**src/rtl/irq_ctrl_pkg.sv**
```systemverilog
// Shared constants for the interrupt controller: CSR register offsets,
// CTRL bit positions, bus widths and the output sequencer state encoding.
package irq_ctrl_pkg;

    localparam int CSR_AW = 5;
    localparam int CSR_DW = 8;

    // Register offsets relative to BASE_ADDR
    localparam logic [1:0] REG_IE   = 2'd0;
    localparam logic [1:0] REG_IP   = 2'd1;
    localparam logic [1:0] REG_EDGE = 2'd2;
    localparam logic [1:0] REG_CTRL = 2'd3;

    // CTRL register bit positions
    localparam int CTRL_GIE    = 0;
    localparam int CTRL_RETRIG = 1;

    // Output sequencer states
    typedef enum logic [1:0] {
        IDLE   = 2'd0,
        ASSERT = 2'd1,
        GAP    = 2'd2
    } state_t;

endpackage

```
**src/rtl/irq_ctrl_if.sv**
```systemverilog
// CSR bus bundle shared by the peripherals behind the I2C slave.
// The master drives address/data/strobe; each slave returns read data
// that is zero outside its own window so slaves can be OR-combined.
interface irq_ctrl_if;
    import irq_ctrl_pkg::*;

    logic [CSR_AW-1:0] csr_a;
    logic [CSR_DW-1:0] csr_di;
    logic              csr_we;
    logic [CSR_DW-1:0] csr_do;

    modport master (
        output csr_a,
        output csr_di,
        output csr_we,
        input  csr_do
    );

    modport slave (
        input  csr_a,
        input  csr_di,
        input  csr_we,
        output csr_do
    );
endinterface

```
**src/rtl/irq_ctrl_src.sv**
```systemverilog
// One interrupt source: input history register for edge detection and the
// pending bit. A set condition beats a simultaneous write-1-to-clear, so a
// level source stays pending for as long as its input is high.
module irq_ctrl_src (
    input  logic clk,
    input  logic rst,
    input  logic irq_in,
    input  logic edge_sel,
    input  logic w1c,
    output logic pend,
    output logic pend_next
);

    logic irq_q;
    logic set_cond;

    // Input history loads even during reset so leaving reset with the
    // input already high is not mistaken for a rising edge.
    always_ff @(posedge clk) begin
        irq_q <= irq_in;
    end

    assign set_cond  = edge_sel ? (irq_in & ~irq_q) : irq_in;
    assign pend_next = set_cond | (pend & ~w1c);

    // Pending bit register
    always_ff @(posedge clk) begin
        if (rst) begin
            pend <= 1'b0;
        end else begin
            pend <= pend_next;
        end
    end

endmodule

```
**src/rtl/irq_ctrl.sv**
```systemverilog
// Interrupt controller: per-source pending bits with enable and edge/level
// selection, CSR decode on the shared 5-bit bus, and a sequencer that drives
// a single registered interrupt line with a guaranteed minimum low time
// between assertions.
module irq_ctrl
    import irq_ctrl_pkg::*;
#(
    parameter logic [CSR_AW-1:0] BASE_ADDR  = 5'h1c,
    parameter int                NUM_IRQS   = 8,
    parameter int                GAP_CYCLES = 4
) (
    input  logic                clk,
    input  logic                rst,
    irq_ctrl_if.slave           csr,
    input  logic [NUM_IRQS-1:0] irq_in,
    output logic                irq_out
);

    localparam int CW = $clog2(GAP_CYCLES + 1);
    localparam logic [CW-1:0] GAP_LOAD = CW'(GAP_CYCLES - 1);

    logic [NUM_IRQS-1:0] ie_reg;
    logic [NUM_IRQS-1:0] edge_reg;
    logic                gie_reg;
    logic                retrig_reg;
    logic [NUM_IRQS-1:0] ip_reg;
    logic [NUM_IRQS-1:0] ip_next;
    logic [NUM_IRQS-1:0] w1c;

    state_t              state_reg;
    state_t              state_next;
    logic [CW-1:0]       cnt_reg;
    logic [CW-1:0]       cnt_next;
    logic                irq_out_reg;

    logic [CSR_AW-1:0]   off;
    logic                hit;
    logic [1:0]          sel;
    logic                active;
    logic                newp;

    // Address window: subtracting the base lets one compare cover the
    // four-register block without worrying about where BASE_ADDR sits.
    assign off = csr.csr_a - BASE_ADDR;
    assign hit = (off[CSR_AW-1:2] == '0);
    assign sel = off[1:0];

    assign w1c = (csr.csr_we && hit && (sel == REG_IP)) ?
                 csr.csr_di[NUM_IRQS-1:0] : '0;

    // Control/enable registers written from the CSR bus
    always_ff @(posedge clk) begin
        if (rst) begin
            ie_reg     <= '0;
            edge_reg   <= '0;
            gie_reg    <= 1'b0;
            retrig_reg <= 1'b0;
        end else if (csr.csr_we && hit) begin
            case (sel)
                REG_IE:   ie_reg   <= csr.csr_di[NUM_IRQS-1:0];
                REG_EDGE: edge_reg <= csr.csr_di[NUM_IRQS-1:0];
                REG_CTRL: begin
                    gie_reg    <= csr.csr_di[CTRL_GIE];
                    retrig_reg <= csr.csr_di[CTRL_RETRIG];
                end
                default: ;
            endcase
        end
    end

    generate
        for (genvar gi = 0; gi < NUM_IRQS; gi++) begin : g_src
            irq_ctrl_src u_src (
                .clk       (clk),
                .rst       (rst),
                .irq_in    (irq_in[gi]),
                .edge_sel  (edge_reg[gi]),
                .w1c       (w1c[gi]),
                .pend      (ip_reg[gi]),
                .pend_next (ip_next[gi])
            );
        end
    endgenerate

    assign active = gie_reg & (|(ip_reg & ie_reg));
    // An enabled bit going 0->1 this cycle; used to force a fresh edge
    // on the SoC side when RETRIG is set.
    assign newp   = |(ip_next & ~ip_reg & ie_reg);

    // Combinational read mux; unused upper bits and out-of-window reads are 0
    always_comb begin
        csr.csr_do = '0;
        if (hit) begin
            case (sel)
                REG_IE:   csr.csr_do[NUM_IRQS-1:0] = ie_reg;
                REG_IP:   csr.csr_do[NUM_IRQS-1:0] = ip_reg;
                REG_EDGE: csr.csr_do[NUM_IRQS-1:0] = edge_reg;
                REG_CTRL: begin
                    csr.csr_do[CTRL_GIE]    = gie_reg;
                    csr.csr_do[CTRL_RETRIG] = retrig_reg;
                end
                default: ;
            endcase
        end
    end

    // Sequencer state, gap counter and output register
    always_ff @(posedge clk) begin
        if (rst) begin
            state_reg   <= IDLE;
            cnt_reg     <= '0;
            irq_out_reg <= 1'b0;
        end else begin
            state_reg   <= state_next;
            cnt_reg     <= cnt_next;
            irq_out_reg <= (state_next == ASSERT);
        end
    end

    // Next-state logic: the counter is loaded on entry to GAP so the line
    // stays low for exactly GAP_CYCLES cycles before it may reassert.
    always_comb begin
        state_next = state_reg;
        cnt_next   = cnt_reg;
        case (state_reg)
            IDLE: begin
                if (active) begin
                    state_next = ASSERT;
                end
            end
            ASSERT: begin
                if (!active || (retrig_reg && newp)) begin
                    state_next = GAP;
                    cnt_next   = GAP_LOAD;
                end
            end
            GAP: begin
                if (cnt_reg == '0) begin
                    state_next = active ? ASSERT : IDLE;
                end else begin
                    cnt_next = cnt_reg - CW'(1);
                end
            end
            default: begin
                state_next = IDLE;
            end
        endcase
    end

    assign irq_out = irq_out_reg;

endmodule

```
**src/flat_wrapper.sv**
```systemverilog
// flat-port wrapper written by rule: the top's interface ports become plain ports
module irq_ctrl_flat import irq_ctrl_pkg::*;
#(
    parameter logic [CSR_AW-1:0] BASE_ADDR  = 5'h1c,
    parameter int                NUM_IRQS   = 8,
    parameter int                GAP_CYCLES = 4
)
  (clk, rst, irq_in, irq_out, csr_csr_a, csr_csr_di, csr_csr_we, csr_csr_do);
  irq_ctrl_if csr_i ();
  input  logic clk;
  input  logic rst;
  input  logic [NUM_IRQS-1:0] irq_in;
  output logic irq_out;
  input wire logic [$bits(csr_i.csr_a)-1:0] csr_csr_a;
  input wire logic [$bits(csr_i.csr_di)-1:0] csr_csr_di;
  input wire logic [$bits(csr_i.csr_we)-1:0] csr_csr_we;
  output wire logic [$bits(csr_i.csr_do)-1:0] csr_csr_do;
  assign csr_i.csr_a = csr_csr_a;
  assign csr_i.csr_di = csr_csr_di;
  assign csr_i.csr_we = csr_csr_we;
  assign csr_csr_do = csr_i.csr_do;
  irq_ctrl #(.BASE_ADDR(BASE_ADDR), .NUM_IRQS(NUM_IRQS), .GAP_CYCLES(GAP_CYCLES)) u_core (.clk(clk), .rst(rst), .csr(csr_i), .irq_in(irq_in), .irq_out(irq_out));
endmodule
```
**config.mk**
```make
export PLATFORM = ihp-sg13g2
export DESIGN_NAME = irq_ctrl_flat
export DESIGN_NICKNAME = d
export VERILOG_FILES = /design/src/rtl/irq_ctrl_pkg.sv /design/src/rtl/irq_ctrl_if.sv /design/src/rtl/irq_ctrl_src.sv /design/src/rtl/irq_ctrl.sv /design/src/flat_wrapper.sv
export SDC_FILE = /design/constraint.sdc
export NUM_CORES = 1
export LEC_CHECK = 0
export BUFFER_PORTS_ARGS = -buffer_cell sg13g2_buf_2
export CORE_MARGIN = 24
export CORE_UTILIZATION = 58
export CTS_BUF_LIST = sg13g2_buf_8
export CTS_CLUSTER_SIZE = 5
export DETAILED_ROUTE_END_ITERATION = 8
export GPL_TIMING_DRIVEN = 1
export PLACE_DENSITY = 0.82
export SLEW_MARGIN = 30
export SYNTH_ARGS = -nofsm -noshare
export SYNTH_HDL_FRONTEND = slang
export SYNTH_SLANG_ARGS = --single-unit
```
**constraint.sdc**
```tcl
create_clock -name clk -period 1.3 [get_ports clk]
set_input_delay 0.065 -clock clk [delete_from_list [all_inputs] [get_ports clk]]
set_output_delay 0.065 -clock clk [all_outputs]
set_load 0.01 [all_outputs]
```
==> results of run 1 <==
synthesized netlist by cell type, types with 2 or more instances:
library cell / instances / area, µm²
dfrbpq_1: 39 / 1911
mux2_1: 6 / 108.9
a21oi_1: 21 / 190.5
a22oi_1: 20 / 217.0
nand2_1: 43 / 312.1
nor3_2: 3 / 48.99
nand2b_1: 13 / 117.9
nor2_1: 15 / 108.9
nor2b_1: 5 / 45.36
o21ai_1: 7 / 63.50
buf_8: 2 / 47.17
or2_1: 3 / 27.22
buf_1: 4 / 29.03
and2_1: 3 / 27.22
inv_1: 11 / 59.88
mux4_1: 2 / 76.20
nand4_1: 12 / 130.6
per-stage QoR:
| stage | total power, mW | cell area (µm²) | util | hold WS [ps] |
|---|---|---|---|---|
| CTS | 2.625 | 4521 | 0.7598 | 45.69 |
| global placement | 1.794 | 4173 | 0.7012 | 170.1 |
| floorplan | 1.747 | 3903 | - | 97.23 |
| finish | 2.613 | 4521 | 0.7598 | 57.93 |
| global route | 2.688 | 4521 | 0.7598 | 51.43 |
| detailed placement | 1.797 | 4173 | 0.7012 | 169.7 |
critical path, stage by stage:
cell           delay (ps)
dlygate4sd3_1         360
buf_2                  90
nand4_1                60
nand4_1               180
o21ai_1               170
buf_1                 140
o21ai_1                80
layout by cell type, fill, tap and decap left out:
cell type,instances
or3_1,1
and4_1,1
a22oi_1,20
dfrbpq_1,39
or2_1,3
a221oi_1,1
nor3_2,3
a21oi_1,21
mux4_1,2
nor2_1,15
nor3_1,1
nor2b_1,5
or3_2,1
nand2_1,43
nand2b_1,13
dlygate4sd3_1,8
tiehi,39
o21ai_1,7
and2_1,3
inv_1,12
buf_8,9
nand3_1,1
mux2_1,6
buf_1,11
nand4_1,12
buf_2,32
metal layers:
layer | up-vias | track usage | share of wire
Metal1 | 938 | - | -
Metal4 | 0 | 0 | 0.018
Metal5 | - | 0 | 0
Metal2 | 821 | 0.1754 | 0.57
Metal3 | 40 | 0.09641 | 0.41
how the worst min path moves through the flow:
stage	to	from	slack (ps)
6_report	u_core.ie_reg[2]	rst	60
5_1_grt	u_core.ie_reg[2]	rst	50
4_1_cts	u_core.ie_reg[2]	rst	50
3_5_place_dp	u_core.g_src[4].u_src.irq_q	irq_in[4]	170
3_3_place_gp	u_core.g_src[4].u_src.irq_q	irq_in[4]	170
2_1_floorplan	u_core.g_src[0].u_src.irq_q	irq_in[0]	100
layout make-up:
class,count,area [µm²],share of cell area
clock buffers,9,212.3,0.04695
flip-flops and latches,39,1911,0.4226
inverters,11,59.88,0.01324
clock inverters,1,5.443,0.001204
multi-input cells,159,1549,0.3427
repair buffers,51,500.8,0.1108
tie cells,39,283.0,0.06260
timing repair:
action,in CTS,in global routing
endpoints found under the hold margin,8,0
setup buffers,0,0
hold buffers,8,0
power by group through the flow:
stage | Sequential [mW] | Clock (mW) | Combinational [mW]
after floorplan | 1.67 | 0 | 0.0741
after global placement | 1.68 | 0 | 0.117
after detailed placement | 1.68 | 0 | 0.120
after CTS | 1.66 | 0.826 | 0.135
after global routing | 1.67 | 0.868 | 0.153
final | 1.66 | 0.810 | 0.139
cells by family after synthesis:
kind of cell	after synthesis	share of synthesized area
DFF	39	0.5269
buffers and inverters	19	0.04403
AOI/OAI and AO/OA	49	0.1339
other	1	0.002001
and+or+nand+nor	102	0.2422
muxes	8	0.05104
==> results_dict.tcl, run 1 <==
set metrics [dict create \
    reg2regPathDepth 6 \
    boundary_pins 33 \
    synth-seq-cells 39 \
    outcome "completed" \
    timing.reg2reg.setup_slack_ps 240 \
    gr-total-overflow 0 \
    routed_length_per_instance_um 23.53 \
    clock.fmax_mhz 905.3 \
    grt_pass1_wl_um 11580 \
    hold_path_depth 2 \
    combPwrFrac 0.053 \
    synth_cell_type_count 26 \
    drt-pass1-iter-count 4 \
    clkTransAtPathRegs_ps 30 \
    routed_wl_um 7270 \
    tightest_slew_ps 390.5 \
    wl_metal3_um 2977 \
    crit_path_start_kind "input pin" \
    metal4RoutedLength_um 131 \
    rsz0062_at_grt "no" \
    path_class "input pin to flip-flop" \
    worst_r2r_end "u_core.state_reg[1]" \
    first_iter_violations 107 \
    setup-tns-final_ps 0 \
    final-max-slew-violation-count 0 \
    clockRootBuffer "buf_8" \
    cts.sink_count 39 \
    ir_worst_vdd_v 0.008759 \
    worstSetupEndpointType "flip-flop" \
    crit_path_setup_slack_layout_ps 195.4 \
    grt_usage 0.06557 \
    detail-route-antenna-nets 0 \
    vias 1799 \
    instances_no_fill 309 \
    die_area_um2 16150 \
    worst_path_max_fanout 3 \
    min-delay-path-class "input pin to flip-flop" \
    cp_endpoint "u_core.state_reg[1]" \
    placed_cells 291 \
    crit_arrival_ps 1150 \
    drive_gt1_frac 0.1456 \
    dp_hpwl_um 5710 \
    post_drt_via_cell_ratio 5.822 \
    core.rowCount 20 \
    internal_power_mw 2.224 \
    cts-htree-levels 3 \
    powerDensity_nw_per_um2 578.0 \
    fp.dieW_um 127.1 \
    dpl_worst_slack_ps 259.7 \
    clk-insertion-delay-late_ps 170 \
    syn_area_per_cell_um2 16.64 \
    postSynth.topFlopCell "dfrbpq_1" \
    synth_warnings 1 \
    p_clk_frac 0.310 \
    report.final.setup_viol 0 \
    num-fill-cells 273 \
    period_minus_slack_ps 1105 \
    grt_max_degree 9 \
    initial_antenna_violation_count 0 \
    count_of_input_and_output_buffers 32 \
    gp_congestion 0.4923 \
    fin_worst_skew_ps 2.848 \
    nets 334 \
    floorplan.initialDensity 0.6095 \
    power_frac_seq 0.637 \
    worstSetupStartpoint "irq_in[7]" \
    slew_headroom 0.8443 \
    postCtsResizedCells 0 \
    leakage_nw 111.3 \
    clockBufferDepth 2 \
    final_cycle_utilization_of_the_critical_path 0.8497 \
    metal2Wirelength_um 4160 \
    tritoncts_clock_tree "built" \
    placeableCoreArea_um2 5951 \
    first_global_vias 1807 \
    post_syn_area_um2 3627 \
    timing.final.hold_violations 0 \
    netSwitchingPower_uw 388.9 \
    proportion_of_total_power_due_to_net_switching 0.1488 \
    n_antenna_cell 0 \
    floorplan.die.height_um 127.1 \
    cts_inserted_buffers 9 \
    part_of_the_yosys_area_used_for_sequential_elements 0.5269 \
    required_ps 1350 \
    syn_inst 218 \
    maxCapViolCount 0 \
    post-route-drc-count 0 \
    crit_reg_reg_startpoint "u_core.edge_reg[1]" \
    drv_fanout 0 \
    area_growth_pct 24.66 \
    num_tap_cells 0 \
]
Power figures use the tool's default switching activity.
==> inputs of run 2 (changes only) <==
--- a/config.mk
+++ b/config.mk
@@ -5,6 +5,7 @@
 export SDC_FILE = /design/constraint.sdc
 export NUM_CORES = 1
 export LEC_CHECK = 0
+export ABC_AREA = 1
 export BUFFER_PORTS_ARGS = -buffer_cell sg13g2_buf_2
 export CORE_MARGIN = 24
 export CORE_UTILIZATION = 58
==> constraint.sdc (replaced) <==
create_clock -name clk -period 1.1 [get_ports clk]
set_input_delay 0.055 -clock clk [delete_from_list [all_inputs] [get_ports clk]]
set_output_delay 0.055 -clock clk [all_outputs]
set_load 0.01 [all_outputs]
==> run 2 against run 1 <==
Clock-buffer cell count unchanged. Wire length grew 1.6%. Flip-flop and latch count unchanged. Worst setup slack got worse by 130 ps. Critical path depth up 5. Die area grew 0.59%. First-iteration DRC count grew 0.93%. Final cell count grew 13%. Design area grew 2.2%. Largest cell class unchanged. Largest power group unchanged.
==> results_dict.tcl, run 2 <==
set metrics [dict create \
    period_minus_slack_ps 1033 \
    metal2Wirelength_um 3687 \
    worst_path_max_fanout 4 \
    grt_usage 0.06600 \
    postCtsSetupBuffers 0 \
    crit_path_frequent_cell "nand2_1" \
    clkTransAtPathRegs_ps 30 \
    required_ps 1150 \
    clk-insertion-delay-late_ps 170 \
    crit_path_cell_trace "dlygate4sd3_1 -> buf_2 -> nand3_1 -> nand2_1 -> nor2_1 -> nand2_1 -> nand2_1 -> nand2_1 -> nand2_2 -> nand2_2 -> nand2b_1 -> nor2b_1" \
    cts.sink_count 39 \
    count_of_input_and_output_buffers 32 \
    min-delay-path-class "input pin to flip-flop" \
    powerDensity_nw_per_um2 673.5 \
    outcome "completed" \
    detail-route-antenna-nets 0 \
    cts_inserted_buffers 9 \
    syn_area_per_cell_um2 14.30 \
    core.rowCount 20 \
    layout_common_cells "50 x inv_1, 42 x a21oi_1, 39 x nand2_1, 39 x tiehi, 35 x dfrbpq_1" \
    reg2regPathDepth 11 \
    routed_length_per_instance_um 21.10 \
    n_antenna_cell 0 \
    final-max-slew-violation-count 0 \
    final_cycle_utilization_of_the_critical_path 0.9389 \
    placeableCoreArea_um2 5988 \
    synth-xor-area-share 0 \
    routed_wl_um 7384 \
    report.final.setup_viol 0 \
    gp_congestion 0.5342 \
    floorplan.initialDensity 0.6115 \
    synth-seq-cells 39 \
    fin_area_um2 4623 \
    area_growth_pct 26.26 \
    synth_cell_type_count 20 \
    worst_path_largest_cell_delay_ps 360 \
    worstSetupEndpointType "flip-flop" \
    first_global_vias 1859 \
    postSynth.topFlopCell "dfrbpq_1" \
    vias 1923 \
    num_tap_cells 0 \
    ys_top_cells_by_count "49 x inv_1, 46 x a21oi_1, 40 x nand2_1" \
    tritoncts_clock_tree "built" \
    proportion_of_total_power_due_to_net_switching 0.1564 \
    hold_path_depth 2 \
    post_drt_via_cell_ratio 5.494 \
    timing.final.hold_violations 0 \
    maxCapViolCount 0 \
    ir_worst_vdd_v 0.005269 \
    num-fill-cells 268 \
    synth_top_area_share 0.5219 \
    fraction_of_synthesized_area_in_multiplexers 0 \
    fin_worst_skew_ps 2.883 \
    initial_antenna_violation_count 0 \
    setup-tns-final_ps 0 \
    crit_path_start_kind "input pin" \
    slew_headroom 0.9171 \
    dp_hpwl_um 5670 \
    metal4RoutedLength_um 398 \
    drt-pass1-iter-count 4 \
    post-route-drc-count 0 \
    clock.fmax_mhz 968.2 \
    wl_metal3_um 3294 \
    netSwitchingPower_uw 487.1 \
    post-synth-top-count-cell "inv_1" \
    combPwrFrac 0.054 \
    layout_commonest_cell "inv_1" \
    internal_power_mw 2.627 \
    part_of_the_yosys_area_used_for_sequential_elements 0.5219 \
    synth_compound_gate_area_share 0.2165 \
    grt_max_degree 9 \
    synthSimpleGateAreaFrac 0.1621 \
    nets 375 \
    syn_inst 256 \
    path_class "input pin to flip-flop" \
    gr-total-overflow 0 \
    tightest_slew_ps 207.8 \
    clockRootBuffer "buf_8" \
    critical_path.slowest_cell "dlygate4sd3_1" \
    p_clk_frac 0.311 \
    rsz0062_at_grt "no" \
    drv_fanout 0 \
    grt_pass1_wl_um 11510 \
    area_occupied_by_multi_input_gates_um2 1415 \
    placedInstanceArea_um2 4238 \
    boundary_pins 33 \
    maxUsedRoutingLayer "Metal5" \
    drive_gt1_frac 0.1743 \
    floorplan.die.height_um 127.5 \
    leakage_nw 112.2 \
    post_synth_top_area_cell "dfrbpq_1" \
    post_syn_area_um2 3661 \
    synth_warnings 1 \
    power_frac_seq 0.635 \
    fp.dieW_um 127.5 \
    crit_arrival_ps 1080 \
    clockBufferDepth 2 \
    synth_comb_area_leader "compound AO/OA/AOI/OAI gates" \
    ff_latch_area_um2 1918 \
    die_area_um2 16240 \
    cts-htree-levels 3 \
    first_iter_violations 108 \
    netlist_top_cells_area "dfrbpq_1 52%, a21oi_1 11%, nand2_1 7.9%" \
]
-- run 2: cell count changes in the layout (fill, tap and decap cells not counted), sizes merged, moves of 4 or more --
cell / delta
a21oi: +25
a22oi: -11
inv: +39
mux2: -6
nand2b: -12
nand3: +4
nand4: -12
nor2: +5
o21ai: +22
-- run 2: metal layers --
| layer | up-vias | GRT usage |
|---|---|---|
| Metal2 | 837 | 0.1641 |
| Metal4 | 2 | 0.0005819 |
| Metal1 | 1006 | - |
| Metal3 | 78 | 0.1058 |
| Metal5 | - | 0 |
-- run 2: path summary, 6_finish.rpt --
check                     startpoint             endpoint  slack, ps
setup / recovery           irq_in[7]    u_core.cnt_reg[2]         70
hold / removal                   rst  u_core.state_reg[1]         60
setup reg to reg  u_core.edge_reg[7]    u_core.cnt_reg[2]         80
hold reg to reg    u_core.retrig_reg    u_core.retrig_reg        310
-- run 2: power by group through the flow --
stage	sequential [mW]	combinational, mW	clock [mW]
final	1.98	0.168	0.967
after floorplan	1.98	0.0823	0
after CTS	1.97	0.160	0.986
after detailed placement	1.99	0.143	0
after global placement	1.99	0.140	0
after global routing	1.98	0.190	1.04
-- run 2: timing repair --
item / in CTS / in global routing
hold endpoints to repair: 8 / 0
resized for setup: 0 / 10
setup endpoints to repair: 0 / 3
hold buffers: 8 / 0
-- run 2: stage by stage --
step,hold slack [ps],power [mW],util,worst slack (ps),cells
floorplan,87.23,2.067,-,215.7,294
global placement,152.0,2.129,0.7079,96.10,332
detailed placement,153.0,2.133,0.7079,65.88,332
CTS,51.95,3.121,0.7661,51.03,350
global route,52.21,3.208,0.7721,0.3695,350
finish,64.26,3.114,0.7721,67.19,350
-- run 2: logic make-up after synthesis --
| kind of cell | Yosys count |
|---|---|
| AND/OR/NAND/NOR | 75 |
| buffers and inverters | 56 |
| AO/OA/AOI/OAI | 85 |
| flip-flops | 39 |
| other | 1 |
-- run 2: layout make-up --
| class | count | area share |
|---|---|---|
| flip-flops and latches | 39 | 0.4148 |
| multi-input cells | 160 | 0.3061 |
| repair buffers | 52 | 0.1115 |
| tie cells | 39 | 0.06122 |
| inverters | 50 | 0.05926 |
| clock buffers | 9 | 0.04592 |
| clock inverters | 1 | 0.001177 |
-- run 2: critical path: cells and delay by family --
kind                   cells  cell delay, ps
and+or+nand+nor           10             590
buffers and inverters      2             440
==> inputs of run 3 (changes only) <==
--- a/config.mk
+++ b/config.mk
@@ -8,12 +8,13 @@
 export ABC_AREA = 1
 export BUFFER_PORTS_ARGS = -buffer_cell sg13g2_buf_2
 export CORE_MARGIN = 24
-export CORE_UTILIZATION = 58
+export CORE_UTILIZATION = 52
 export CTS_BUF_LIST = sg13g2_buf_8
 export CTS_CLUSTER_SIZE = 5
 export DETAILED_ROUTE_END_ITERATION = 8
 export GPL_TIMING_DRIVEN = 1
-export PLACE_DENSITY = 0.82
+export PLACE_DENSITY = 0.78
+export SKIP_CTS_REPAIR_TIMING = 1
 export SLEW_MARGIN = 30
 export SYNTH_ARGS = -nofsm -noshare
 export SYNTH_HDL_FRONTEND = slang
==> constraint.sdc (replaced) <==
create_clock -name clk -period 0.9 [get_ports clk]
set_input_delay 0.045 -clock clk [delete_from_list [all_inputs] [get_ports clk]]
set_output_delay 0.045 -clock clk [all_outputs]
set_load 0.01 [all_outputs]
==> run 3 against run 2 <==
The run now ends with negative setup slack unresolved. Worst setup slack got worse by 150 ps. Clock-buffer cell count unchanged. Design area up 10%. Sequential share of layout area fell by 3.6 points. Flip-flop and latch count did not move. First-iteration DRC count increased by 17%. Final cell count up 14%. Core utilization shrank 0.53 points. Via count grew 8.3%. Global-route usage down 0.36 points. Clock skew up 0.95 ps. Non-clock buffer count grew 49. Critical endpoint unchanged.
==> results_dict.tcl, run 3 (synthesis results as in run 2) <==
set metrics [dict create \
    area_growth_pct 38.85 \
    core.rowCount 21 \
    cts.sink_count 39 \
    num_tap_cells 0 \
    crit_path_frequent_cell "nand2_2" \
    drv_fanout 0 \
    first_iter_violations 126 \
    rsz0062_at_grt "yes" \
    clkTransAtPathRegs_ps 30 \
    critical_path.slowest_cell "dfrbpq_2" \
    layout_common_cells "54 x buf_1, 44 x inv_1, 39 x a21oi_1, 39 x tiehi, 38 x buf_2" \
    detail-route-antenna-nets 0 \
    path_class "flip-flop to flip-flop" \
    gr-total-overflow 0 \
    report.final.setup_viol 5 \
    gp_congestion 0.4909 \
    post-route-drc-count 0 \
    floorplan.initialDensity 0.5523 \
    clockBufferDepth 2 \
    fp.dieW_um 131.9 \
    clk-insertion-delay-late_ps 170 \
    dp_hpwl_um 6062 \
    die_area_um2 17400 \
    outcome "finished, violations left" \
    count_of_input_and_output_buffers 32 \
    maxCapViolCount 0 \
    grt_usage 0.06236 \
    final_cycle_utilization_of_the_critical_path 1.093 \
    min-delay-path-class "input pin to flip-flop" \
    worstSetupEndpointType "flip-flop" \
    crit_path_cell_trace "inv_4 -> nor2_2 -> nand3_1 -> nand2_2 -> nor2_2 -> nand2_2 -> nand2_2 -> nand2_2 -> nand2_2 -> nand3_1 -> nand2_1 -> nor2b_1" \
    fin_worst_skew_ps 3.833 \
    drt-pass1-iter-count 4 \
    period_minus_slack_ps 983.5 \
    nets 424 \
    powerDensity_nw_per_um2 759.0 \
    timing.reg2reg.setup_slack_ps -80 \
    floorplan.die.height_um 131.9 \
    grt_max_degree 9 \
    worst_path_max_fanout 4 \
    fin_area_um2 5084 \
    layout_commonest_cell "buf_1" \
    n_antenna_cell 0 \
    violations "negative setup slack" \
    first_global_vias 2010 \
    crit_path_setup_slack_layout_ps -83.50 \
    drive_gt1_frac 0.2381 \
    tightest_slew_ps 205.9 \
    cts-htree-levels 3 \
    worst_path_largest_cell_delay_ps 200 \
    placedInstanceArea_um2 4587 \
    crit_path_start_kind "flip-flop" \
    initial_antenna_violation_count 0 \
    clock.fmax_mhz 1017 \
    clockRootBuffer "buf_8" \
    total_power_mw 3.859 \
    cts_inserted_buffers 9 \
    leakage_nw 126.3 \
    boundary_pins 33 \
    grt_pass1_wl_um 12130 \
    required_ps 940 \
    post_drt_via_cell_ratio 5.218 \
    worst_path_dominant_cell_family "simple AND/OR/NAND/NOR gates" \
    tritoncts_clock_tree "built" \
    ir_worst_vdd_v 0.008331 \
    timing.final.hold_violations 0 \
    placeableCoreArea_um2 6630 \
    slew_headroom 0.9179 \
    routed_length_per_instance_um 19.70 \
    vias 2082 \
    critical_path.n_buffers_inverters 1 \
    final-max-slew-violation-count 0 \
    routed_wl_um 7862 \
    crit_arrival_ps 1030 \
]
-- run 3: changes by cell type in the layout (fill, tap and decap cells not counted), moves of 5 or more --
cell,before,now
nand2_2,5,15
buf_2,32,38
inv_1,50,44
inv_2,1,6
dfrbpq_2,4,9
nand2_1,39,29
dfrbpq_1,35,30
buf_1,11,54
-- run 3: cell type report --
type	count	area (µm²)
clock buffers	9	212.3
flip-flops and latches	39	1927
clock inverters	1	5.443
repair buffers	101	881.8
fillers	311	1546
tie cells	39	283.0
multi-input cells	160	1486
inverters	50	288.5
-- run 3: power by group --
part	total (mW)	internal [mW]	switching, mW
combinational	0.244	0.103	0.141
clock	1.20	0.737	0.459
sequential	2.42	2.40	0.0224
total	3.86	3.24	0.622
-- run 3: per-layer routing --
| layer | GRT usage | vias to the layer above | routed length (µm) |
|---|---|---|---|
| Metal2 | 0.1594 | 924 | 4212 |
| Metal4 | 0 | 0 | 320 |
| Metal5 | 0 | - | 0 |
| Metal3 | 0.09712 | 52 | 3329 |
| Metal1 | - | 1106 | - |
-- run 3: final timing paths --
path                              startpoint                         end  cells past startpoint
setup / recovery            u_core.ie_reg[7]           u_core.cnt_reg[2]                     12
setup reg to reg            u_core.ie_reg[7]           u_core.cnt_reg[2]                     12
hold reg to reg   u_core.g_src[7].u_src.pend  u_core.g_src[7].u_src.pend                      2
hold / removal                           rst  u_core.g_src[7].u_src.pend                      2
-- run 3: stage by stage --
step                setup TNS [ps]    util  hold slack (ps)  setup slack, ps  cells
floorplan                        0       -            77.23            15.73    294
global placement            -196.1  0.6918            142.0           -70.59    379
detailed placement          -439.8  0.6918            142.8           -116.3    379
CTS                         -476.0  0.7247           -40.88           -130.7    389
global route                -736.0  0.7668            43.90           -166.1    399
finish                      -319.2  0.7668            52.87           -83.50    399
-- run 3: worst register-to-register path: stages (launching register included) --
cell and delay, ps:
dfrbpq_2 200, inv_4 30, nor2_2 60, nand3_1 130
nand2_2 60, nor2_2 40, nand2_2 30, nand2_2 50
nand2_2 40, nand2_2 70, nand3_1 50, nand2_1 50
nor2b_1 60
